--- config.mk ---
export PLATFORM = ihp-sg13g2
export DESIGN_NAME = hysteresis_ctrl_multi
export DESIGN_NICKNAME = d
export VERILOG_FILES = /design/src/rtl/hyst_pkg.sv /design/src/rtl/hyst_channel.sv /design/src/rtl/hysteresis_ctrl_multi.sv
export SDC_FILE = /design/constraint.sdc
export NUM_CORES = 1
export LEC_CHECK = 0
export ABC_AREA = 1
export BUFFER_PORTS_ARGS = -buffer_cell sg13g2_buf_2
export CAP_MARGIN = 20
export CORE_MARGIN = 24
export CORE_UTILIZATION = 55
export DETAILED_ROUTE_END_ITERATION = 12
export GPL_ROUTABILITY_DRIVEN = 0
export PLACE_DENSITY = 0.78
export SKIP_LAST_GASP = 1
export SYNTH_ARGS = -nofsm -noshare
export SYNTH_HDL_FRONTEND = slang
export SYNTH_SLANG_ARGS = --single-unit
--- constraint.sdc ---
create_clock -name clk -period 4 [get_ports clk]
set_input_delay 0.4 -clock clk [delete_from_list [all_inputs] [get_ports clk]]
set_output_delay 0.4 -clock clk [all_outputs]
set_load 0.005 [all_outputs]
--- src/rtl/hyst_pkg.sv ---
// Shared types and reset defaults for the multi-channel hysteresis interlock.
package hyst_pkg;

    typedef enum logic [1:0] {
        ST_STOP     = 2'd0,
        ST_ARM_GO   = 2'd1,
        ST_GO       = 2'd2,
        ST_ARM_STOP = 2'd3
    } hyst_state_t;

    localparam int unsigned GO_THR_DEF   = 300;
    localparam int unsigned STOP_THR_DEF = 1000;
    localparam int unsigned DEB_DEF      = 3;

    // A permit is granted while the channel is released or arming to stop.
    function automatic logic permit_of(input hyst_state_t s);
        return (s == ST_GO) || (s == ST_ARM_STOP);
    endfunction

endpackage

--- src/rtl/hyst_channel.sv ---
// One interlock channel: threshold compare, debounce counter and 4-state FSM.
module hyst_channel
    import hyst_pkg::*;
#(
    parameter int unsigned DW   = 12,
    parameter int unsigned CNTW = 4
) (
    input  logic            clk,
    input  logic            rst,
    input  logic            adv,        // consume x this cycle
    input  logic            revert,     // accepted config write: drop any debounce progress
    input  logic [DW-1:0]   x,
    input  logic [DW-1:0]   go_thr,
    input  logic [DW-1:0]   stop_thr,
    input  logic [CNTW-1:0] deb_eff,
    output logic            permit,
    output logic            chg_pulse,
    output logic            permit_nxt
);

    hyst_state_t     state, state_nxt;
    logic [CNTW-1:0] cnt, cnt_nxt, cnt_inc;
    logic            q_go, q_stop;

    // Inclusive boundaries; anything strictly between is the dead band.
    assign q_go    = (x <= go_thr);
    assign q_stop  = (x >= stop_thr);
    assign cnt_inc = (cnt == '1) ? cnt : cnt + CNTW'(1);

    // Next-state / counter decode; holds completely when neither strobe is set.
    always_comb begin
        state_nxt = state;
        cnt_nxt   = cnt;
        if (revert) begin
            cnt_nxt = '0;
            if (state == ST_ARM_GO)   state_nxt = ST_STOP;
            if (state == ST_ARM_STOP) state_nxt = ST_GO;
        end else if (adv) begin
            case (state)
                ST_STOP: begin
                    if (q_go) begin
                        cnt_nxt   = CNTW'(1);
                        state_nxt = (deb_eff == CNTW'(1)) ? ST_GO : ST_ARM_GO;
                    end else begin
                        cnt_nxt   = '0;
                    end
                end
                ST_ARM_GO: begin
                    if (q_go) begin
                        cnt_nxt = cnt_inc;
                        if (cnt_inc == deb_eff) state_nxt = ST_GO;
                    end else begin
                        cnt_nxt   = '0;
                        state_nxt = ST_STOP;
                    end
                end
                ST_GO: begin
                    if (q_stop) begin
                        cnt_nxt   = CNTW'(1);
                        state_nxt = (deb_eff == CNTW'(1)) ? ST_STOP : ST_ARM_STOP;
                    end else begin
                        cnt_nxt   = '0;
                    end
                end
                default: begin // ST_ARM_STOP
                    if (q_stop) begin
                        cnt_nxt = cnt_inc;
                        if (cnt_inc == deb_eff) state_nxt = ST_STOP;
                    end else begin
                        cnt_nxt   = '0;
                        state_nxt = ST_GO;
                    end
                end
            endcase
        end
    end

    assign permit_nxt = permit_of(state_nxt);

    // State, counter, registered permit and its change pulse.
    always_ff @(posedge clk) begin
        if (rst) begin
            state     <= ST_STOP;
            cnt       <= '0;
            permit    <= 1'b0;
            chg_pulse <= 1'b0;
        end else begin
            state     <= state_nxt;
            cnt       <= cnt_nxt;
            permit    <= permit_nxt;
            chg_pulse <= permit_nxt ^ permit;
        end
    end

endmodule

--- src/rtl/hysteresis_ctrl_multi.sv ---
// Multi-channel forward-motion interlock: shared runtime config plus NCH channels.
module hysteresis_ctrl_multi
    import hyst_pkg::*;
#(
    parameter int unsigned NCH          = 4,
    parameter int unsigned DW           = 12,
    parameter int unsigned CNTW         = 4,
    parameter int unsigned GO_THR_RST   = GO_THR_DEF,
    parameter int unsigned STOP_THR_RST = STOP_THR_DEF,
    parameter int unsigned DEB_RST      = DEB_DEF
) (
    input  logic              clk,
    input  logic              rst,
    input  logic              sample_valid,
    input  logic [NCH*DW-1:0] sample_data,
    input  logic              cfg_wr,
    input  logic [DW-1:0]     cfg_go_thr,
    input  logic [DW-1:0]     cfg_stop_thr,
    input  logic [CNTW-1:0]   cfg_deb,
    output logic              cfg_err,
    output logic [NCH-1:0]    can_move_fwd,
    output logic [NCH-1:0]    chg_pulse,
    output logic              all_fwd
);

    logic [DW-1:0]   go_thr, stop_thr;
    logic [CNTW-1:0] deb, deb_eff;
    logic            cfg_ok, cfg_accept, adv;
    logic [NCH-1:0]  permit_nxt;

    assign cfg_ok     = (cfg_go_thr < cfg_stop_thr);
    assign cfg_accept = cfg_wr && cfg_ok;
    // A config write steals the cycle: any coincident sample is dropped everywhere.
    assign adv        = sample_valid && !cfg_wr;
    assign deb_eff    = (deb == '0) ? CNTW'(1) : deb;

    // Shared thresholds / debounce and the sticky reject flag.
    always_ff @(posedge clk) begin
        if (rst) begin
            go_thr   <= DW'(GO_THR_RST);
            stop_thr <= DW'(STOP_THR_RST);
            deb      <= CNTW'(DEB_RST);
            cfg_err  <= 1'b0;
        end else if (cfg_wr) begin
            if (cfg_ok) begin
                go_thr   <= cfg_go_thr;
                stop_thr <= cfg_stop_thr;
                deb      <= cfg_deb;
                cfg_err  <= 1'b0;
            end else begin
                cfg_err  <= 1'b1;
            end
        end
    end

    for (genvar i = 0; i < NCH; i++) begin : g_ch
        hyst_channel #(.DW(DW), .CNTW(CNTW)) u_ch (
            .clk        (clk),
            .rst        (rst),
            .adv        (adv),
            .revert     (cfg_accept),
            .x          (sample_data[i*DW +: DW]),
            .go_thr     (go_thr),
            .stop_thr   (stop_thr),
            .deb_eff    (deb_eff),
            .permit     (can_move_fwd[i]),
            .chg_pulse  (chg_pulse[i]),
            .permit_nxt (permit_nxt[i])
        );
    end

    // Aggregate permit taken from next-state so it lines up with can_move_fwd.
    always_ff @(posedge clk) begin
        if (rst) all_fwd <= 1'b0;
        else     all_fwd <= &permit_nxt;
    end

endmodule

Word level (Yosys, flattened, before mapping). Index checks and enable logic that the tools add are counted.

Register bits after elaboration: 62. Input bits: 80. Output and inout bits: 10. Word-level logic and storage cells: 154.

Add/sub/neg operators: 4. Magnitude comparators: 9. Eq/ne operators: 29. Mux-type cells: 72. Bitwise operators: 4. Reduce and logical (&&, ||, !) cells: 15.

Operator list (number): $mux 2 (42); $mux 4 (13); $ge 12x12->1 (4); $le 12x12->1 (4); $pmux 4 s3 (4); $eq 2x2->1 const B (16); $pmux 2 s3 (4); $add 4x1->4 const B (4); $eq 4x4->1 (4); $eq 4x4->1 const B (4); $lt 12x12->1 (1); $mux 1 (9); $eq 2x1->1 const B (4); $logic_not 2->1 (4); $eq 4x1->1 const B (1); $logic_not 4->1 (1); $logic_or 1x1->1 (4); $reduce_and 4->1 (1); $xor 1x1->1 (4); $logic_and 1x1->1 (2); $reduce_and 2->1 (1); $reduce_or 2->1 (1); $logic_not 1->1 (1).

Logic depth before layout (Yosys ltp). Gate-level depths: netlist of run 1.

Word-level depth: 11. Depth in mapped cells: 21. Gate-level depth less buffers: 21.

Cells and area by module. From an unflattened synthesis of run 1, not the netlist that was laid out.

Cell total of the unflattened synthesis: 957. Area, all modules: 10546.4 µm².

By module, submodules not included: hyst_channel (g_ch[1].u_ch ...) (times used 3, cells an instance 186, area an instance 1854.2 µm²); hysteresis_ctrl_multi (times used 1, cells an instance 214, area an instance 3122.5 µm²); hyst_channel (g_ch[0].u_ch) (times used 1, cells an instance 185, area an instance 1861.4 µm²).

Worst setup path before layout of run 1. OpenSTA, ideal clock, no wires.

Path type: input to register. Start point: in sample_data[47]. End point: reg all_fwd. Library setup time: 127 ps. Arrival time: 1458 ps. Data required time: 3873 ps. Path slack: 2415 ps. Stages: 16. Buffers on the path: 0. Cells stage by stage: inv_1 nor2_1 nor2_1 nand3b_1 nor2_1 nor2b_1 nand4_1 nand2_1 nand2_1 nor2_1 nor2_1 nand2_1 nor2b_1 nor2_2 nand3_1 nor3_2.

Cells in the longest elaborated chain, start to end: 8.

RTL lines: start, declared (line hysteresis_ctrl_multi.sv:15) `input logic [NCH*DW-1:0] sample_data,`; $ge 12x12->1 or $le 12x12->1 (tied branches) (line hyst_channel.sv:27, hyst_channel.sv:26); $mux 2 (on tied branches); $pmux 2 s3 * (line hyst_channel.sv:39) `case (state)`; $mux 2 * (line hyst_channel.sv:38) `end else if (adv) begin`; $mux 2 * (line hyst_channel.sv:34) `if (revert) begin`; $eq 2x2->1 (line hyst_pkg.sv:17) `return (s == ST_GO) || (s == ST_ARM_STOP);`; $logic_or 1x1->1 * (line hyst_pkg.sv:17); $reduce_and 4->1 * (line hysteresis_ctrl_multi.sv:75) `else all_fwd <= &permit_nxt;`; end signal, assigned (line hysteresis_ctrl_multi.sv:75); end, declared (line hysteresis_ctrl_multi.sv:23) `output logic all_fwd`.

Every way passes the cells marked *; elsewhere a longest branch is shown, timed or not. A chain may end at the register's enable or synchronous reset.

Worst setup path after layout of run 1.
Start point: reg go_thr[10]. End point: reg all_fwd.

Cells in the longest elaborated chain, start to end: 8.

RTL lines: start, declared (line hysteresis_ctrl_multi.sv:26) `logic [DW-1:0] go_thr, stop_thr;`; start signal, assigned (line hysteresis_ctrl_multi.sv:40) `go_thr <= DW'(GO_THR_RST);`; start signal, assigned (line hysteresis_ctrl_multi.sv:46) `go_thr <= cfg_go_thr;`; $le 12x12->1 (line hyst_channel.sv:26) `assign q_go = (x <= go_thr);`; $mux 2 (on tied branches) (line hyst_channel.sv:49, hyst_channel.sv:41); $pmux 2 s3 (line hyst_channel.sv:39); $mux 2 (line hyst_channel.sv:38); $mux 2 (line hyst_channel.sv:34); $eq 2x2->1 (line hyst_pkg.sv:17); $logic_or 1x1->1 (line hyst_pkg.sv:17); $reduce_and 4->1 * (line hysteresis_ctrl_multi.sv:75).

Marked as above.

==> results of run 1 <==
per-stage QoR:
stage	instances	utilization, %	area [µm²]
finish	1003	66.7	10800
global placement	980	64.1	10400
floorplan	902	-	9660
CTS	1003	66.7	10800
global route	1003	66.7	10800
detailed placement	980	64.1	10400
power by group through the flow:
stage	combinational [mW]	sequential [mW]	clock, mW
3_3_place_gp	0.290	0.852	0
6_report	0.306	0.846	0.482
3_5_place_dp	0.299	0.853	0
2_1_floorplan	0.209	0.838	0
5_1_grt	0.342	0.850	0.518
4_1_cts	0.300	0.846	0.491
cell families (layout without fill, tap and decap cells):
family / after synthesis / in the layout
buffers and inverters: 157 / 258
xor gates and xnor gates: 19 / 19
and+or+nand+nor: 415 / 415
AOI/OAI and AO/OA: 195 / 195
DFF: 58 / 58
other: 1 / 58
per-layer routing:
layer | up-vias | routed length (µm) | share of wire, % | global-route usage, %
Metal2 | 2621 | 10800 | 48 | 24.2
Metal5 | - | 35 | 0.15 | 0
Metal1 | 3025 | - | - | -
Metal3 | 269 | 10500 | 46 | 16.0
Metal4 | 2 | 1350 | 5.9 | 0.288
sequential cells by signal, summed over array words and instances, names as in the netlist:
name                 flops
g_ch.u_ch.state          8
deb                      4
g_ch.u_ch.cnt           16
stop_thr                12
g_ch.u_ch.chg_pulse      4
go_thr                  12
all_fwd                  1
cfg_err                  1
critical path, cell delays in order (launching register included):
cell	delay [ps]
dfrbpq_1	230
inv_2	80
o21ai_1	90
nor4_1	210
and2_1	180
nor2b_1	190
nand3_1	100
nand2_1	110
nand3_1	140
nor2b_1	90
nor2_1	50
nand3_1	60
nand2_1	130
nor3_2	100
final cells by class:
| cell class | count | area (µm²) | share of cell area [%] |
|---|---|---|---|
| tie | 58 | 421 | 3.91 |
| inverter | 125 | 715 | 6.63 |
| clock buffer | 17 | 392 | 3.64 |
| clock inverter | 6 | 32.7 | 0.303 |
| timing repair buffer | 110 | 960 | 8.90 |
| sequential | 58 | 2840 | 26.4 |
| multi-input combinational | 629 | 5420 | 50.3 |
final timing paths:
kind	start	endpoint	slack, ps
hold / removal	rst	g_ch[1].u_ch.state[1]	220
setup / recovery	go_thr[10]	all_fwd	2110
setup reg to reg	go_thr[10]	all_fwd	2110
hold reg to reg	cfg_err	cfg_err	310
synth_stat cells:
cell type and instances:
and2_1 5, buf_1 27, buf_8 1, nor4_2 1, dfrbpq_1 58, nor4_1 10, nand2_1 197, tiehi 1
nor2b_1 15, nand3b_1 5, and3_1 2, nand2_2 1, inv_4 5, nand2b_2 1, xor2_1 2, inv_1 116
o21ai_1 69, buf_2 2, nor2_1 108, nand4_1 5, inv_2 4, buf_4 2, nor3_2 2, a21oi_2 1
xnor2_1 17, nor3_1 17, nor2_2 1, nand3_1 33, a21o_1 2, nand2b_1 10, a22oi_1 33, or2_1 2
a21oi_1 90
==> out/metrics.cfg, run 1 <==
[drt]
post_drt_wl_per_cell_um = 22.6
finalWirelength_um = 22600
drc = 0
drt-pass1-iter-count = 5
drtIter0Drc = 486
ant_nets = 0
via_per_inst = 5.90
vias = 5917

[logic_synthesis]
ys_seq_area_share_pct = 30.7
synth_comb_area_leader = simple AND/OR/NAND/NOR gates
syn_inst = 845
syn_area_um2 = 9250
yosysTopAreaCell = dfrbpq_1
ys_types = 33
synth.mux.area_fraction_pct = 0
yosys.area.top_type_share_pct = 30.7
ys_warn_count = 1
synth-compound-area-share_pct = 19.9
syn_avg_cell_area_um2 = 10.9
synth_xor_area_share_pct = 2.98
synth_seq_cells = 58
synth_area_leaders = dfrbpq_1, nand2_1, a21oi_1
synth-simple-area-share_pct = 35.7

[power]
seq_power_share_pct = 51.8
p_int_mw = 1.23
power_mw = 1.63
swShare_pct = 24.5
switching_power_uw = 401
p_comb_share_pct = 18.7
irDropWorstVdd_v = 0.00251
p_per_area_nw_per_um2 = 152
p_leak_nw = 373
p_clk_share_pct = 29.5

[place]
io_buffers = 89
pre_cts_ws_ps = 1770
dp.final_hpwl_um = 19100

[global_routing]
grt-ovfl-total = 0
antenna_found_initial = 0
grt_usage_pct = 9.92
grt_start_max_net_pins = 17
grt_pass1_vias = 5703
grt_pass1_wl_um = 35900

[layout]
nets = 1079
final_common_cell = nand2_1
drive_gt1_share_pct = 12.2
nFillCells = 917
final_cell_mix = nand2_1, inv_1, nor2_1
n_antenna_cell = 0
area_delta_synth_final_pct = 16.6

[floorplan]
core_area_um2 = 16200
start_util_pct = 57.2
nWellTaps = 0
ioPinCount = 90
die_h_um = 178
die_x_um = 178
die-area_um2 = 31600
num_rows = 33

[run_status]
violations = max-fanout violations
status = finished with violations

[sta]
holdWs_ps = 221
finClkSkew_ps = 9.03
fin_ws_ps = 2110
finalHoldViolCount = 0
fin_setup_tns_ps = 0
fin_crit_ps = 1890
drv_fanout = 1
slew_headroom_pct = 85.0
final-setup-viol-count = 0
finalCritPeriodShare_pct = 47.2
max_freq_ghz = 0.530
rsz0062_at_grt = false
finalMaxSlewViolations = 0
tightest_slew_ps = 377

[clocking]
cts_buffers = 17
clkSinkCount = 58
clkTransAtPathRegs_ps = 30
ctsHoldBuffers = 0
clock_latency_ps = 330
cts_root_buffer = buf_4
tritoncts = done
htreeDepth = 4
post-cts-setup-buffers = 0
ctsResizeCount = 0
cts_buffer_depth = 2

[worst_setup_path]
r2r_cells = 13
worstSetupStartpointType = flop
cp-end-kind = flop
crit_fanout = 5
cp_data_arrival_time_ps = 2090
crit_type = reg2reg
required_ps = 4200

[flow_run]
maxCapViolCount = 0

[min_path]
whs_path_depth = 2
hp-class = in2reg

Power figures use the tool's default switching activity.
==> run 2: changes to the inputs <==
CORE_UTILIZATION = 53   (was 55)
PLACE_DENSITY = 0.79   (was 0.78)
clock period = 1.61 ns   (was 4 ns; I/O delays follow)
==> run 2 against run 1 <==
  * The run ends with max-fanout violations, negative setup slack unresolved
  * Worst setup slack worse by 2200 ps
  * Die area is 2.7% higher
  * First-iteration DRC count down 21%
  * Register-to-register slack got worse by 2200 ps
  * Via count up 3.1%
  * Non-clock buffer count up 110
  * Final cell count up 11%
  * Core utilization up 4.8 points
==> out/metrics.cfg, run 2 (synthesis results as in run 1) <==
[sta]
holdWs_ps = 36.1  ; -185 ps
final-setup-viol-count = 5  ; +5
drv_fanout = 1  ; unchanged
tightest_slew_ps = 306  ; -71.5 ps
finClkSkew_ps = 6.55  ; -2.48 ps
slew_headroom_pct = 87.8  ; +2.8 points
fin_setup_tns_ps = -93.9  ; -93.9 ps
finalCritPeriodShare_pct = 102  ; +55 points
fin_crit_ps = 1650  ; -239 ps
rsz0062_at_grt = true
finalMaxSlewViolations = 0  ; unchanged
fin_ws_ps = -39.2  ; -2150 ps
max_freq_ghz = 0.606  ; +15%
finalHoldViolCount = 0  ; unchanged

[global_routing]
antenna_found_initial = 0  ; unchanged
grt_usage_pct = 9.15  ; -0.77 points
grt-ovfl-total = 0  ; unchanged
grt_pass1_vias = 5985  ; +4.9%
grt_start_max_net_pins = 17  ; unchanged
grt_pass1_wl_um = 35400  ; -1.6%

[worst_setup_path]
crit_fanout = 3  ; -2
cp_slowest_stage_delay_ps = 200  ; -30 ps
worstSetupStartpointType = flop
cp_data_arrival_time_ps = 1860  ; -230 ps
crit_type = reg2reg
cp.depth = 13  ; unchanged
crit_family = simple AND/OR/NAND/NOR gates
cpMostUsedCell = nor2_2
crit_path_top_delay_cell = dfrbpq_2
path_cells = buf_2 > nor2_2 > nor2_2 > nand3b_1 > nor2_2 > nor2b_2 > nand4_1 > nand2_2 > nand2_2 > buf_1 > a21oi_1 > nand3b_1 > a21oi_1
r2r_cells = 13  ; unchanged
required_ps = 1820  ; -2380 ps
critPathBufInv = 2  ; +1
cp-end-kind = flop

[drt]
routed.top_layer = Metal4
wl_metal3_um = 10300  ; -1.6%
wl_metal2_um = 11500  ; +6.3%
drtIter0Drc = 385  ; -21%
drt-pass1-iter-count = 4  ; -1
via_per_inst = 5.48  ; -7.1%
post_drt_wl_per_cell_um = 20.4  ; -9.5%
finalWirelength_um = 22700  ; +0.45%
vias = 6100  ; +3.1%
metal4_length_um = 970  ; -28%
ant_nets = 0  ; unchanged
drc = 0  ; unchanged

[min_path]
hp-class = in2reg
whs_path_depth = 3  ; +1

[layout]
drive_gt1_share_pct = 21.7  ; +9.6 points
nets = 1189  ; +10%
n_antenna_cell = 0  ; unchanged
largest_reg_flops = 16  ; unchanged
top_register = g_ch.u_ch.cnt
final_common_cell = nand2_1
final_cell_mix = nand2_1, inv_1, buf_1
fin_cells = 1113  ; +11%
top_regs = g_ch.u_ch.cnt: 16 flops, go_thr: 12 flops, stop_thr: 12 flops
nFillCells = 912  ; -0.55%
area_delta_synth_final_pct = 31.2
utilization_pct = 71.5  ; +4.8 points

[power]
power_mw = 4.26  ; +160%
p_leak_nw = 359  ; -3.7%
p_per_area_nw_per_um2 = 351  ; +130%
irDropWorstVdd_v = 0.0171  ; +580%

[floorplan]
start_util_pct = 54.5  ; -2.7 points
die-area_um2 = 32400  ; +2.7%
nWellTaps = 0  ; unchanged
die_h_um = 180  ; +1.4%
die_x_um = 180  ; +1.4%
ioPinCount = 90  ; unchanged
core_area_um2 = 17000  ; +4.9%
num_rows = 34  ; +3.0%

[flow_run]
maxCapViolCount = 0  ; unchanged

[clocking]
clkSinkCount = 58  ; unchanged
htreeDepth = 4  ; unchanged
cts_buffers = 17  ; unchanged
clock_latency_ps = 330  ; about the same
tritoncts = done
cts_root_buffer = buf_4
cts_buffer_depth = 2  ; unchanged
clkTransAtPathRegs_ps = 30  ; about the same

[place]
dp.cells = 1067  ; +8.9%
dp.final_hpwl_um = 18500  ; -3.4%
io_buffers = 89  ; unchanged

[run_status]
violations = max-fanout violations, negative setup slack
status = finished with violations

run 2: changes by cell type in the layout (fill, tap and decap cells not counted), moves of 12 or more:
cell and change:
dfrbpq_2 +12, nand2_2 +45, buf_2 +14, nand2_1 -45
buf_1 +87, dfrbpq_1 -12
run 2: worst paths after layout:
kind	endpoint	start	slack, ps
setup / recovery	g_ch[3].u_ch.cnt[1]	go_thr[11]	-40
hold / removal	cfg_err	cfg_wr	40
setup reg to reg	g_ch[3].u_ch.cnt[1]	go_thr[11]	-40
hold reg to reg	cfg_err	cfg_err	290
run 2: stage by stage:
step	setup slack, ps	cell area [µm²]
2_1_floorplan	158	9660
3_3_place_gp	-190	11000
3_5_place_dp	-212	11000
4_1_cts	-44.5	11600
5_1_grt	-172	12100
6_report	-39.2	12100
run 2: timing repair:
action / 4_1_cts / 5_1_grt
endpoints found under the hold margin: 1 / 0
setup buffers: 7 / 15
pin swaps: 11 / 37
gates resized for setup: 21 / 93
setup endpoints to repair: 17 / 39
hold buffers: 1 / 0
run 2: final cells by class:
type,count,area (µm²),share of cell area [%]
inverter,125,729,6.01
sequential,58,2860,23.6
clock inverter,6,32.7,0.269
timing repair buffer,220,1910,15.8
tie,58,421,3.47
clock buffer,17,392,3.23
multi-input combinational,629,5780,47.6
run 2: tightest hold or removal path, delay by kind of cell:
kind                   cells  cell delay [ps]
buffers and inverters      2              110
AO/OA/AOI/OAI              1               60
run 2: per-layer routing:
metal / track usage (%) / up-vias
Metal5: 0 / -
Metal4: 0 / 0
Metal3: 15.1 / 160
Metal2: 22.3 / 2690
Metal1: - / 3250
run 2: report_power, final:
part | switching (mW) | internal, mW
clock network | 0.442 | 0.758
registers | 0.0553 | 2.03
logic | 0.567 | 0.401
==> run 3: changes to the inputs <==
CORE_ASPECT_RATIO = 1.4   (was not set)
==> run 3 against run 2 <==
  * Clock power rose by 72%
  * Sequential power barely moved
  * The run still ends with max-fanout violations, negative setup slack unresolved
  * Worst setup slack got worse by 160 ps
  * Design area rose by 2.2%
  * Combinational power fell by 2%
  * Routed wire length rose by 4.1%
  * Die area rose by 0.55%
  * Power rose by 20%
  * Critical path depth rose by 7
  * Largest power group unchanged
  * Sequential cell count did not move
  * Global-route usage rose by 0.44 points
==> out/metrics.cfg, run 3 (synthesis results as in run 1) <==
[floorplan]
start_util_pct = 54.9  ; +0.41 points
ioPinCount = 90  ; unchanged
num_rows = 40  ; +18%
nWellTaps = 0  ; unchanged
core_area_um2 = 16800  ; -0.75%
die-area_um2 = 32600  ; +0.55%
die_h_um = 204  ; +13%
die_x_um = 160  ; -11%

[sta]
fin_setup_tns_ps = -1770  ; -1680 ps
rsz0062_at_grt = true
finalMaxSlewViolations = 0  ; unchanged
fin_crit_ps = 1810  ; +161 ps
final-setup-viol-count = 26  ; +21
holdWs_ps = 40.8  ; +4.70 ps
fin_ws_ps = -201  ; -161 ps
max_freq_ghz = 0.552  ; -8.9%
drv_fanout = 1  ; unchanged
slew_headroom_pct = 91.6  ; +3.8 points
finalHoldViolCount = 0  ; unchanged
tightest_slew_ps = 211  ; -94.9 ps
finClkSkew_ps = 9.71  ; +3.16 ps
finalCritPeriodShare_pct = 112  ; +10 points

[power]
irDropWorstVdd_v = 0.00515  ; -70%
swShare_pct = 23.2  ; -1.7 points
switching_power_mw = 1.18  ; +11%
power_mw = 5.09  ; +20%
p_int_mw = 3.91  ; +22%
p_leak_nw = 342  ; -4.8%
p_comb_share_pct = 18.6  ; -4.1 points
p_per_area_nw_per_um2 = 411  ; +17%
seq_power_share_pct = 41.0  ; -8.1 points
p_clk_share_pct = 40.4  ; +12 points

[place]
pre_cts_ws_ps = -287  ; -75.4 ps
dp.final_hpwl_um = 18400  ; -0.39%
placed_cell_area_um2 = 11000  ; about the same
dp.cells = 1068  ; +0.094%
io_buffers = 89  ; unchanged

[worst_setup_path]
required_ps = 1770  ; -50 ps
crit_type = reg2reg
critPathLaunch = go_thr[11]
cp-end-kind = flop
crit_fanout = 3  ; unchanged
reg2reg_slack_ps = -200  ; -160 ps
cp_data_arrival_time_ps = 1970  ; +110 ps
worstReg2RegStart = go_thr[11]
worstSetupStartpointType = flop

[drt]
finalWirelength_um = 23700  ; +4.1%
wl_metal2_um = 13100  ; +14%
drtIter0Drc = 518  ; +35%
wl_metal3_um = 8640  ; -16%
drt-pass1-iter-count = 5  ; +1
vias = 6342  ; +4.0%
via_per_inst = 5.67  ; +3.4%
metal4_length_um = 1860  ; +91%
post_drt_wl_per_cell_um = 21.1  ; +3.5%
ant_nets = 0  ; unchanged
drc = 0  ; unchanged

[layout]
nFillCells = 873  ; -4.3%
drive_gt1_share_pct = 20.1  ; -1.6 points
final_cell_mix = nand2_1, inv_1, buf_1
nets = 1195  ; +0.50%
largest_reg_flops = 16  ; unchanged
top_regs = g_ch.u_ch.cnt: 16 flops, go_thr: 12 flops, stop_thr: 12 flops
utilization_pct = 73.6  ; +2.1 points
area_delta_synth_final_pct = 34.0
top_register = g_ch.u_ch.cnt
final_area_um2 = 12400  ; +2.2%
final_common_cell = nand2_1
n_antenna_cell = 0  ; unchanged
fin_cells = 1119  ; +0.54%

[clocking]
cts_buffer_depth = 2  ; unchanged
clkTransAtPathRegs_ps = 30  ; about the same
clock_latency_ps = 300  ; -30 ps
tritoncts = done
cts_root_buffer = buf_8
clkSinkCount = 58  ; unchanged
htreeDepth = 4  ; unchanged
cts_buffers = 17  ; unchanged
ctsHoldBuffers = 0  ; -1

[min_path]
min-delay-start = cfg_deb[0]
hp-class = in2reg

[global_routing]
grt_pass1_vias = 5829  ; -2.6%
grt_pass1_wl_um = 35900  ; +1.6%
grt_start_max_net_pins = 17  ; unchanged
antenna_found_initial = 0  ; unchanged
grt_usage_pct = 9.59  ; +0.44 points
grt-ovfl-total = 0  ; unchanged

[flow_run]
maxCapViolCount = 0  ; unchanged

[run_status]
violations = max-fanout violations, negative setup slack
status = finished with violations

run 3: worst paths after layout:
check,depth (start not counted),to
worst min register to register,2,cfg_err
worst min-delay path,3,deb[0]
worst max-delay path,20,all_fwd
worst max register to register,20,all_fwd
run 3: power groups by stage:
stage / clock (mW) / sequential [mW] / combinational, mW
after global routing: 2.16 / 2.09 / 1.05
final: 2.06 / 2.09 / 0.948
after global placement: 0 / 2.10 / 0.818
after detailed placement: 0 / 2.10 / 0.829
after floorplan: 0 / 2.08 / 0.520
after CTS: 2.08 / 2.08 / 0.868
run 3: layout make-up:
class,count,area [µm²],share of cell area (%)
clock inverters,6,32.7,0.263
repair buffers,226,1890,15.3
clock buffers,17,749,6.05
inverters,125,720,5.81
multi-input cells,629,5730,46.2
tie cells,58,421,3.40
flip-flops and latches,58,2850,23.0
run 3: repair_timing:
action	4_1_cts	5_1_grt
setup endpoints to repair	20	29
pin swaps	15	40
setup buffers	26	11
gates resized for setup	28	67
cloned	0	0
run 3: per-layer routing:
layer   GRT usage (%)  part of all wire [%]
Metal2           27.4                    55
Metal3           12.3                    37
Metal4          0.468                   7.8
Metal5              0                  0.27
run 3: worst max-delay path: stages, from the launching register on:
cell and delay, ps:
dfrbpq_2 200, buf_2 80, nor2_2 40, buf_1 70, buf_1 70, buf_1 70
buf_1 70, buf_1 70, buf_1 60, buf_1 80, nor3_2 100, nand3_1 100
nand2_2 70, nand2_2 70, nor2_2 70, nor2_2 40, nand2_2 40, nor2b_2 40
nor2_2 60, nand3_1 170, nor3_2 100
